### src/rtl/uart_frac_baud_gen.sv
// Fractional-divisor UART baud generator: oversample, mid-bit and end-of-bit strobes.
// Divisor/ratio reprogramming is double-buffered and applied only on a bit boundary.
module uart_frac_baud_gen #(
  parameter int DIV_W    = 16,
  parameter int FRAC_W   = 4,
  parameter int OSR_W    = 5,
  parameter int RST_DIV  = 326,
  parameter int RST_FRAC = 0,
  parameter int RST_OSR  = 16
) (
  input  logic              clk,
  input  logic              reset,
  input  logic              enable,
  input  logic [DIV_W-1:0]  div_int,
  input  logic [FRAC_W-1:0] div_frac,
  input  logic [OSR_W-1:0]  osr,
  input  logic              cfg_load,
  input  logic              rx_resync,
  output logic              os_tick,
  output logic              mid_tick,
  output logic              baud_tick,
  output logic              cfg_pending,
  output logic              cfg_err
);

  logic [DIV_W-1:0]  div_int_act, div_int_pnd;
  logic [FRAC_W-1:0] div_frac_act, div_frac_pnd;
  logic [OSR_W-1:0]  osr_act, osr_pnd;

  logic [DIV_W-1:0]  cnt;
  logic [OSR_W-1:0]  os_cnt;
  logic [FRAC_W-1:0] acc;
  logic              ext;

  logic [DIV_W:0]    period_m1;
  logic              at_end;
  logic [OSR_W-1:0]  os_cnt_inc;
  logic              bit_end;
  logic              cfg_legal;
  logic              apply;
  logic [FRAC_W:0]   acc_sum;

  // Current period is div_int_act, stretched by one clock when the fraction carried.
  assign period_m1  = {1'b0, div_int_act} + {{DIV_W{1'b0}}, ext} - (DIV_W+1)'(1);
  assign at_end     = ({1'b0, cnt} == period_m1);
  assign os_cnt_inc = os_cnt + OSR_W'(1);
  assign bit_end    = enable && !rx_resync && at_end && (os_cnt_inc == osr_act);
  assign cfg_legal  = (div_int >= DIV_W'(2)) && (osr >= OSR_W'(4));
  assign apply      = cfg_pending && (!enable || rx_resync || bit_end);
  assign acc_sum    = {1'b0, acc} + {1'b0, div_frac_act};

  always_ff @(posedge clk or posedge reset) begin
    if (reset) begin
      div_int_act  <= DIV_W'(RST_DIV);
      div_frac_act <= FRAC_W'(RST_FRAC);
      osr_act      <= OSR_W'(RST_OSR);
      div_int_pnd  <= DIV_W'(RST_DIV);
      div_frac_pnd <= FRAC_W'(RST_FRAC);
      osr_pnd      <= OSR_W'(RST_OSR);
      cnt          <= '0;
      os_cnt       <= '0;
      acc          <= '0;
      ext          <= 1'b0;
      os_tick      <= 1'b0;
      mid_tick     <= 1'b0;
      baud_tick    <= 1'b0;
      cfg_pending  <= 1'b0;
      cfg_err      <= 1'b0;
    end else begin
      os_tick   <= 1'b0;
      mid_tick  <= 1'b0;
      baud_tick <= 1'b0;

      if (!enable || rx_resync) begin
        cnt    <= '0;
        os_cnt <= '0;
        acc    <= '0;
        ext    <= 1'b0;
      end else if (at_end) begin
        cnt        <= '0;
        os_tick    <= 1'b1;
        {ext, acc} <= acc_sum;
        if (os_cnt_inc == osr_act) begin
          os_cnt    <= '0;
          baud_tick <= 1'b1;
        end else begin
          os_cnt   <= os_cnt_inc;
          mid_tick <= (os_cnt_inc == (osr_act >> 1));
        end
      end else begin
        cnt <= cnt + DIV_W'(1);
      end

      // Applying restarts the fraction so the new bit begins phase-clean.
      if (apply) begin
        div_int_act  <= div_int_pnd;
        div_frac_act <= div_frac_pnd;
        osr_act      <= osr_pnd;
        acc          <= '0;
        ext          <= 1'b0;
        cfg_pending  <= 1'b0;
      end

      // A capture on the application edge stays pending (last assignment wins).
      if (cfg_load) begin
        if (cfg_legal) begin
          div_int_pnd  <= div_int;
          div_frac_pnd <= div_frac;
          osr_pnd      <= osr;
          cfg_pending  <= 1'b1;
          cfg_err      <= 1'b0;
        end else begin
          cfg_err <= 1'b1;
        end
      end
    end
  end

endmodule

### config.mk
export PLATFORM = asap7
export DESIGN_NAME = uart_frac_baud_gen
export DESIGN_NICKNAME = d
export VERILOG_FILES = /design/src/rtl/uart_frac_baud_gen.sv
export SDC_FILE = /design/constraint.sdc
export NUM_CORES = 1
export LEC_CHECK = 0
export BUFFER_PORTS_ARGS = -buffer_cell BUFx2_ASAP7_75t_R
export CAP_MARGIN = 20
export CORE_MARGIN = 2
export CORE_UTILIZATION = 67
export CORNER = WC
export CTS_BUF_LIST = BUFx4_ASAP7_75t_R
export DETAILED_ROUTE_END_ITERATION = 10
export GPL_TIMING_DRIVEN = 0
export PLACE_DENSITY = 0.91
export SYNTH_ARGS = -nofsm -noshare
export SYNTH_HDL_FRONTEND = slang
export SYNTH_SLANG_ARGS = --single-unit
export TNS_END_PERCENT = 20
### constraint.sdc
# times in ps, capacitances in fF
create_clock -name clk -period 1940 [get_ports clk]
set_input_delay 388 -clock clk [delete_from_list [all_inputs] [get_ports clk]]
set_output_delay 388 -clock clk [all_outputs]
set_load 5 [all_outputs]
# == Word-level counts from Yosys, hierarchy flattened ==
# Index checks and enable logic that the tools add are counted.
# totals
ff_bits,81
# classes
muxes,23
order_cmp,2
eq_ne,3
addsub,5
reduce_logical,12
# ops
cell,count
$mux W16,2
$add A16 B1 Y17,1
$eq A16 B17 Y1,1
$sub A17 B1 Y17 const B,1
$add A16 B1 Y16 const B,1
$ge A16 B2 Y1 const B,1
$mux W1,15
$mux W5,3
$mux W4,3
$add A4 B4 Y5,1
$add A5 B1 Y5 const B,1
$eq A5 B4 Y1,1
$eq A5 B5 Y1,1
$ge A5 B3 Y1 const B,1
$logic_and A1 B1 Y1,5
$reduce_bool A3 Y1,1
$logic_not A1 Y1,2
$logic_or A1 B1 Y1,2
$reduce_and A2 Y1,1
$reduce_bool A2 Y1,1

# == Longest topological paths before layout ==
# Gate-level depths: netlist of the first run.
# depth
word_depth,10
mapped_depth,9
depth_no_buf,7

# == Worst setup path before layout of the first run ==
# No wires, ideal clock.
# synth_timing
path_kind,input to register
startpoint,input port div_int[4]
endpoint,register osr_pnd[4]
setup_ps,35.4
path_buffers,1
arrival_time_ps,688.5
setup_slack_ps,1216.1
t_required_ps,1904.6
stages,6
path_cell_list,OR4x1 > OR5x1 > OA21x2 > NAND2x1 > BUFx2 > AO22x1
# synth_between
elab_chain_len,3
# synth_rtl
item,line_no,source
from (decl),14,"input logic [DIV_W-1:0] div_int,"
$ge A16 B2 Y1,48,assign cfg_legal = (div_int >= DIV_W'(2)) && (osr >= OSR_W'(4));
$logic_and A1 B1 Y1,48,
$reduce_and A2 Y1 (no source line),-,
to (signal assigned),59,osr_pnd <= OSR_W'(RST_OSR);
to (signal assigned),109,osr_pnd <= osr;
to (decl),28,"logic [OSR_W-1:0] osr_act, osr_pnd;"
# No other way between the ends.
# A chain may end at the register's enable or synchronous reset.

# == Worst setup path in the final report of the first run ==
# layout_timing
startpoint,register cfg_pending
endpoint,output port cfg_pending
# layout_rtl
item,line_no,source
from (decl),22,"output logic cfg_pending,"
from (signal assigned),67,cfg_pending <= 1'b0;
from (signal assigned),101,cfg_pending <= 1'b0;
from (signal assigned),110,cfg_pending <= 1'b1;
# No word-level cell between the ends.

==> flow_metrics.tcl, run 1 <==
set metrics [dict create \
    status "finished, final reports clean" \
    h-tree-depth 3 \
    grt_first_pass_wirelength_mm 2.05 \
    routed_wl_mm 1.25 \
    start_kind "flop" \
    cellPowerDensity_nw_per_um2 1040 \
    worst_ep_arrival_time_ps 386 \
    r2r-end "acc[1]$_DFFE_PP0P_" \
    syn_inst 454 \
    tightest_slew_ps 111 \
    die_area_um2 201 \
    drt-m2-wl_um 422 \
    crit_family "buffers and inverters" \
    cts.hold.buffers_added 0 \
    cp-end-kind "primary output" \
    cp_slowest_cell "DFFASRHQNx1" \
    min_path_cells 1 \
    clock_sinks 81 \
    drive_above_1_share 0.344 \
    grt_pass1_vias 4407 \
    fp.dieW_um 14.2 \
    synthTopCellsByArea "DFFASRHQNx1, NAND2x1, XNOR2x2" \
    fin_tns_setup_ps 0 \
    period_needed_ps 774 \
    crit_chain "INVx1 -> BUFx2 -> BUFx2" \
    synth_common_cells "DFFASRHQNx1, NAND2x1, INVx1, OA21x2, AOI21x1" \
    cts_resized 0 \
    slew_headroom 0.653 \
    root_buffer "BUFx4" \
    crit_type "flop to primary output" \
    setup_viol 0 \
    cp.required_ps 1552 \
    drv_cap 0 \
    start_util 0.687 \
    syn-cell-area_um2 69.3 \
    clock_path_buffers 2 \
    gr-total-overflow 0 \
    ant_nets 0 \
    ys_warn_count 1 \
    ir_drop_v 0.000437 \
    fp-row-count 37 \
    reg2reg_from "div_int_act[0]$_DFFE_PP0P_" \
    cp_common_cell "BUFx2" \
    yosys.area.top_type "DFFASRHQNx1" \
    drv_slew 0 \
    total_power_uw 82.3 \
    insertion_delay_ps 96 \
    drc 0 \
    clkTransAtPathRegs_ps 37 \
    synth.most_common_cell "DFFASRHQNx1" \
    core_area_um2 101 \
    place.gp.congestion 0.586 \
    slowest_delay_ps 108 \
    finalCritPeriodShare 0.399 \
    hpwlAfterDp_um 994 \
    drtIter0Drc 173 \
    dr.pass1.iters 4 \
    cts_buffers 9 \
    crit_fanout 10 \
    ys.flop_type "DFFASRHQNx1" \
    routed_via_density 7.11 \
    hp-start "div_frac_act[3]$_DFFE_PP0P_" \
    ioPinCount 35 \
    route.m3.wl_um 652 \
    die_y_um 14.2 \
    holdCritPathClass "flop to flop" \
    stdcell_count 659 \
    r2r_slack_ps 1281 \
    synth_top_area_frac 0.443 \
    final_hold_viol_count 0 \
    cts_tree "done" \
    synthArstFlopShare 1.00 \
    syn_to_final_growth_pct 14.8 \
    synth_seq_area_share 0.443 \
    ff2ff_path_depth 9 \
    syn_avg_cell_area_um2 0.153 \
    synth-seq-cells 81 \
    portBuffers 34 \
    nNetsFinal 614 \
    max_freq_mhz 1290 \
    vias 4683 \
    drt-wirelength-per-cell_um 1.90 \
    grt_max_degree 29 \
    whs_endpoint "div_frac_act[3]$_DFFE_PP0P_" \
    wl_m4_um 144 \
    track_usage 0.0783 \
    cts_setup_buffers 0 \
    finClkSkew_ps 7.30 \
    path_buf_inv 3 \
    synth.distinct_cells 35 \
    dp.cells 644 \
    rsz0062_at_grt "no" \
    diodes 0 \
    power.leakage_nw 733 \
]
-- state kept, by name, indices dropped and copies added, names as in the netlist --
name / flops
acc: 4
baud_tick: 1
cfg_err: 1
cfg_pending: 1
cnt: 16
div_frac_act: 4
div_frac_pnd: 4
div_int_act: 16
div_int_pnd: 16
ext: 1
mid_tick: 1
os_cnt: 5
os_tick: 1
osr_act: 5
osr_pnd: 5
-- worst reg2reg max path: cells and delay by family (launching register included) --
kind / cells / stage delay [ps]
simple gates: 4 / 276
flops: 1 / 86
buf+inv: 2 / 79
xor+xnor: 1 / 75
compound gates: 2 / 114
-- through the flow --
| stage | utilization | setup WS, ps | hold slack [ps] | cell area [µm²] |
|---|---|---|---|---|
| floorplan | - | 1033 | 80.7 | 72.8 |
| global placement | 0.767 | 900 | 86.9 | 77.4 |
| detailed placement | 0.774 | 1162 | 87.4 | 78.1 |
| CTS | 0.788 | 1168 | 86.7 | 79.5 |
| global route | 0.788 | 1151 | 91.9 | 79.5 |
| finish | 0.788 | 1166 | 88.4 | 79.5 |
-- power breakdown --
part	leakage, nW	total, mW	internal, mW	switching (mW)
Sequential	192	0.0379	0.0340	0.00372
Combinational	519	0.0228	0.0112	0.0111
Clock	22.9	0.0217	0.00822	0.0135
Total	733	0.0823	0.0534	0.0282
-- metal layers --
| layer | GRT usage | part of all wire | up-vias |
|---|---|---|---|
| M1 | - | - | 1743 |
| M2 | 0.162 | 0.34 | 2590 |
| M3 | 0.167 | 0.52 | 321 |
| M4 | 0.0261 | 0.12 | 29 |
| M5 | 0.0263 | 0.024 | 0 |
| M6 | 0 | 0 | 0 |
| M7 | 0 | 0 | - |
-- cell type report --
cell class,instances,area (µm²)
multi-input cells,308,34.7
flip-flops and latches,81,30.7
fillers,471,21.4
tie cells,81,3.54
repair buffers,36,3.12
plain buffers,32,2.43
well taps,74,2.16
inverters,32,1.44
clock buffers,10,1.02
clock inverters,5,0.408
-- placed cells by master, fill, tap and decap left out, types with 2 or more instances in the layout --
master       Yosys  layout
AO22x1           3       3
XNOR2x2         22      22
NOR3x1           3       3
OR5x1            3       3
BUFx16f          0       2
NAND3x1          5       5
AND3x1          25      25
AO211x2          2       2
NOR2x1           6       6
AND4x1          13      13
XOR2x2          13      13
INVx1           32      31
OA21x2          30      30
AND2x2           7       7
OR3x1           18      18
BUFx3            7       7
AND5x1           3       3
BUFx4            0      10
NAND2x1         46      46
DFFASRHQNx1     81      81
AOI21x1         28      28
AND2x4           2       2
OA211x2         27      27
FAx1             3       3
OR2x2           11      11
OR4x1            7       7
AOI211x1         5       5
TIEHIx1          1      81
INVx4            0       2
AO21x1          13      13
BUFx2           25      59
INVx3            0       2
AO32x1           4       4
OAI21x1          4       4
-- cell families after synthesis --
family	after synthesis	synth area share
compound gates	118	0.197
flops	81	0.443
simple gates	151	0.211
buf+inv	64	0.0554
other cells	1	0.000632
fa+ha+maj	3	0.00884
xor+xnor	36	0.0836
-- how the worst max path moves through the flow --
stage	from	end	slack (ps)	cells after the start
after global placement	reset	div_int_act[6]$_DFFE_PP1P_	900	2
after detailed placement	div_int[4]	div_int_pnd[12]$_DFFE_PP0P_	1162	7
after global routing	cfg_pending$_DFF_PP0_	cfg_pending	1151	3
after floorplan	reset	div_int_act[1]$_DFFE_PP1P_	1033	1
final	cfg_pending$_DFF_PP0_	cfg_pending	1166	3
after CTS	cfg_pending$_DFF_PP0_	cfg_pending	1168	3
No activity file was read; power rests on OpenSTA's default activity.
==> inputs of run 2 (changes only) <==
CORE_UTILIZATION = 62   (was 67)
PLACE_DENSITY = 0.85   (was 0.91)
clock period = 772 ps   (was 1940 ps; I/O delays follow)
==> flow_metrics.tcl, run 2 (synthesized netlist as in run 1, its figures left out) <==
set metrics [dict create \
    status "finished, final reports clean" \
    cp_slowest_cell "OR4x1" \
    gr-total-overflow 0 \
    reg_top3 "cnt x16, div_int_act x16, div_int_pnd x16" \
    n_fill_cell 520 \
    crit_chain "BUFx2 -> AND4x1 -> XNOR2x2 -> OR3x1 -> OR4x1 -> OR4x1 -> AOI211x1 -> AO32x1 -> BUFx2" \
    start_util 0.644 \
    die_area_um2 212 \
    crit_family "simple AND/OR/NAND/NOR gates" \
    multi_input_area_um2 34.7 \
    nNetsFinal 614 \
    core_area_um2 107 \
    period_needed_ps 660 \
    fin_tns_setup_ps 0 \
    route.m3.wl_um 656 \
    cts_tree "done" \
    diodes 0 \
    crit_type "flop to flop" \
    cts.hold.buffers_added 0 \
    wl_m4_um 120 \
    cp.required_ps 836 \
    tightest_slew_ps 119 \
    max_freq_mhz 1520 \
    setup_viol 0 \
    dp.cells 646 \
    drive_above_1_share 0.344 \
    finClkSkew_ps 7.20 \
    routed_via_density 7.06 \
    final_hold_viol_count 0 \
    place.gp.congestion 0.592 \
    track_usage 0.0721 \
    dr.pass1.iters 4 \
    die_y_um 14.6 \
    fp.dieW_um 14.6 \
    power.leakage_nw 732 \
    holdCritPathClass "input port to asynchronous set/reset pin" \
    ir_drop_v 0.00115 \
    drc 0 \
    h-tree-depth 3 \
    hold_ws_ps 78.2 \
    slew_headroom 0.627 \
    cts_setup_buffers 0 \
    grt_pass1_vias 4270 \
    ioPinCount 35 \
    start_kind "flop" \
    drv_slew 0 \
    drv_cap 0 \
    fp-row-count 38 \
    stdcell_count 661 \
    vias 4669 \
    slowest_delay_ps 92 \
    path_buf_inv 2 \
    total_power_uw 205 \
    post-place-ws_ps 130 \
    crit_cells 9 \
    hpwlAfterDp_um 991 \
    drt-wirelength-per-cell_um 1.88 \
    ff2ff_path_depth 9 \
    worst_ep_arrival_time_ps 723 \
    grt_max_degree 32 \
    syn_to_final_growth_pct 14.8 \
    finalCritPeriodShare 0.855 \
    cts_buffers 9 \
    ant_nets 0 \
    fin_ws_ps 112 \
    regArea_um2 30.7 \
    grt_first_pass_wirelength_mm 2.04 \
    drtIter0Drc 142 \
    crit_fanout 9 \
    root_buffer "BUFx4" \
    layout_common_cells "DFFASRHQNx1, TIEHIx1, BUFx2" \
    drt-m2-wl_um 437 \
    cp-end-kind "flop" \
    routed_wl_mm 1.24 \
    rsz0062_at_grt "no" \
    cellPowerDensity_nw_per_um2 2580 \
    clock_sinks 81 \
    clock_path_buffers 2 \
    insertion_delay_ps 94 \
    cts_resized 0 \
    portBuffers 34 \
    clkTransAtPathRegs_ps 38 \
]
[run 2: cell type report]
type                       instances  share of cell area
clock buffer                      10              0.0128
timing repair buffer              36              0.0385
tap                               76              0.0279
buffer                            32              0.0306
clock inverter                     5             0.00513
multi-input combinational        308               0.436
tie                               81              0.0446
inverter                          32              0.0182
sequential                        81               0.386
[run 2: worst paths after layout]
path	end	startpoint	slack (ps)
hold reg to reg	div_frac_act[3]$_DFFE_PP0P_	div_frac_act[3]$_DFFE_PP0P_	91
min in group clk	div_frac_pnd[0]$_DFFE_PP0P_	div_frac[0]	88
setup / recovery	acc[2]$_DFFE_PP0P_	div_int_act[0]$_DFFE_PP0P_	112
hold / removal	osr_pnd[2]$_DFFE_PP0P_	reset	78
setup reg to reg	acc[2]$_DFFE_PP0P_	div_int_act[0]$_DFFE_PP0P_	112
max in group asynchronous	div_int_act[8]$_DFFE_PP1P_	reset	527
[run 2: layer usage]
layer,vias up,part of all wire,GRT usage
M1,1744,-,-
M2,2601,0.35,0.156
M3,297,0.53,0.152
M4,27,0.097,0.0248
M5,0,0.021,0.0176
M6,0,0,0
M7,-,0,0
[run 2: where the power goes]
| group | internal, mW | switching, mW |
|---|---|---|
| Sequential | 0.0853 | 0.00961 |
| Combinational | 0.0280 | 0.0276 |
| Clock | 0.0207 | 0.0335 |
| Total | 0.134 | 0.0707 |
[run 2: stage by stage]
step / util / instance area [µm²]
floorplan: - / 72.8
global placement: 0.721 / 77.4
detailed placement: 0.726 / 78.1
CTS: 0.740 / 79.5
global route: 0.740 / 79.5
finish: 0.740 / 79.5
==> inputs of run 3 (changes only) <==
CORE_UTILIZATION = 50   (was 62)
PLACE_DENSITY = 0.72   (was 0.85)
==> flow_metrics.tcl, run 3 (synthesized netlist as in run 1, its figures left out) <==
set metrics [dict create \
    nNetsFinal 614 \
    reg_top3 "cnt x16, div_int_act x16, div_int_pnd x16" \
    clkTransAtPathRegs_ps 43 \
    ant_nets 0 \
    r2r-end "acc[1]$_DFFE_PP0P_" \
    drive_above_1_share 0.345 \
    drt-wirelength-per-cell_um 1.89 \
    cp.required_ps 836 \
    fp-row-count 42 \
    cts_setup_buffers 0 \
    start_kind "flop" \
    finalCritPeriodShare 0.862 \
    hpwlAfterDp_um 995 \
    max_freq_mhz 1500 \
    routed_via_density 6.87 \
    portBuffers 34 \
    ir_drop_v 0.00116 \
    drv_cap 0 \
    reg2reg_from "div_int_act[0]$_DFFE_PP0P_" \
    ioPinCount 35 \
    cts_buffers 9 \
    cts.hold.buffers_added 0 \
    diodes 0 \
    syn_to_final_growth_pct 15.7 \
    dr.pass1.iters 4 \
    cts_resized 0 \
    n_fill_cell 680 \
    total_power_uw 208 \
    fin_tns_setup_ps 0 \
    gr-total-overflow 0 \
    track_usage 0.0628 \
    tightest_slew_ps 108 \
    cp-end-kind "flop" \
    setup_viol 0 \
    drt-m2-wl_um 502 \
    grt_pass1_vias 4161 \
    final_hold_viol_count 0 \
    crit_path_end "acc[1]$_DFFE_PP0P_" \
    slew_headroom 0.661 \
    ff2ff_path_depth 9 \
    die_area_um2 249 \
    fin_ws_ps 106 \
    die_y_um 15.8 \
    place.gp.congestion 0.573 \
    cts_tree "done" \
    finClkSkew_ps 7.78 \
    clock_sinks 81 \
    dpl_cell_area_um2 78.4 \
    vias 4605 \
    grt_first_pass_wirelength_mm 2.06 \
    post-place-ws_ps 116 \
    critPathLaunch "div_int_act[0]$_DFFE_PP0P_" \
    root_buffer "BUFx4" \
    hold_ws_ps 63.2 \
    crit_fanout 9 \
    routed_wl_mm 1.27 \
    drv_slew 0 \
    wl_m4_um 109 \
    clock_path_buffers 2 \
    route.m3.wl_um 628 \
    worst_ep_arrival_time_ps 730 \
    status "finished, final reports clean" \
    crit_type "flop to flop" \
    core_area_um2 132 \
    cellPowerDensity_nw_per_um2 2590 \
    final_cell_area_um2 80.1 \
    start_util 0.524 \
    holdCritPathClass "input port to asynchronous set/reset pin" \
    fp.dieW_um 15.8 \
    power.leakage_nw 735 \
    period_needed_ps 666 \
    drtIter0Drc 103 \
    r2r_slack_ps 106 \
    rsz0062_at_grt "no" \
    drc 0 \
    insertion_delay_ps 94 \
    h-tree-depth 3 \
    layout_common_cells "DFFASRHQNx1, TIEHIx1, BUFx2" \
    grt_max_degree 40 \
]
-- run 3: cell types whose count changed in the layout (fill, tap and decap cells not counted) --
cell	delta
BUFx12f	-1
BUFx16f	+1
CKINVDCx5p33	+1
-- run 3: worst min path at each step --
stage                                startpoint                           to  slack [ps]
CTS                                       reset       osr_pnd[2]$_DFFE_PP0P_          63
detailed placement  div_frac_act[3]$_DFFE_PP0P_  div_frac_act[3]$_DFFE_PP0P_          90
finish                                    reset       osr_pnd[2]$_DFFE_PP0P_          63
global placement    div_frac_act[3]$_DFFE_PP0P_  div_frac_act[3]$_DFFE_PP0P_          88
global route                              reset       osr_pnd[3]$_DFFE_PP0P_          58
floorplan           div_frac_act[3]$_DFFE_PP0P_  div_frac_act[3]$_DFFE_PP0P_          81
-- run 3: layout make-up --
cell class | count | area (µm²) | share of cell area
Clock inverter | 6 | 0.729 | 0.00910
Buffer | 32 | 2.43 | 0.0304
Multi-Input combinational cell | 308 | 34.7 | 0.433
Sequential cell | 81 | 30.7 | 0.383
Inverter | 32 | 1.44 | 0.0180
Clock buffer | 10 | 1.02 | 0.0127
Tie cell | 81 | 3.54 | 0.0442
Timing Repair Buffer | 36 | 3.12 | 0.0389
Tap cell | 84 | 2.45 | 0.0306
-- run 3: per-layer routing --
metal  vias to the layer above  global-route usage  part of all wire
M7                           -                   0                 0
M6                           0                   0                 0
M5                           0              0.0192             0.022
M4                          25              0.0197             0.086
M3                         235               0.126              0.49
M2                        2599               0.141              0.40
M1                        1746                   -                 -
-- run 3: per-stage QoR --
step,std cells,util
floorplan,534,-
global placement,652,0.587
detailed placement,654,0.592
CTS,670,0.606
global route,670,0.606
finish,670,0.606
-- run 3: power by group --
part           leakage [nW]  total [mW]  internal, mW  switching, mW
combinational           519      0.0560        0.0281         0.0274
sequential              192      0.0948        0.0852        0.00940
clock                  24.8      0.0570        0.0215         0.0355
-- run 3: worst max-delay path: stages, from the launching register on --
cell	delay, ps
DFFASRHQNx1	85
BUFx2	51
AND4x1	86
XNOR2x2	74
OR3x1	44
OR4x1	53
OR4x1	93
AOI211x1	62
AO32x1	57
BUFx2	28
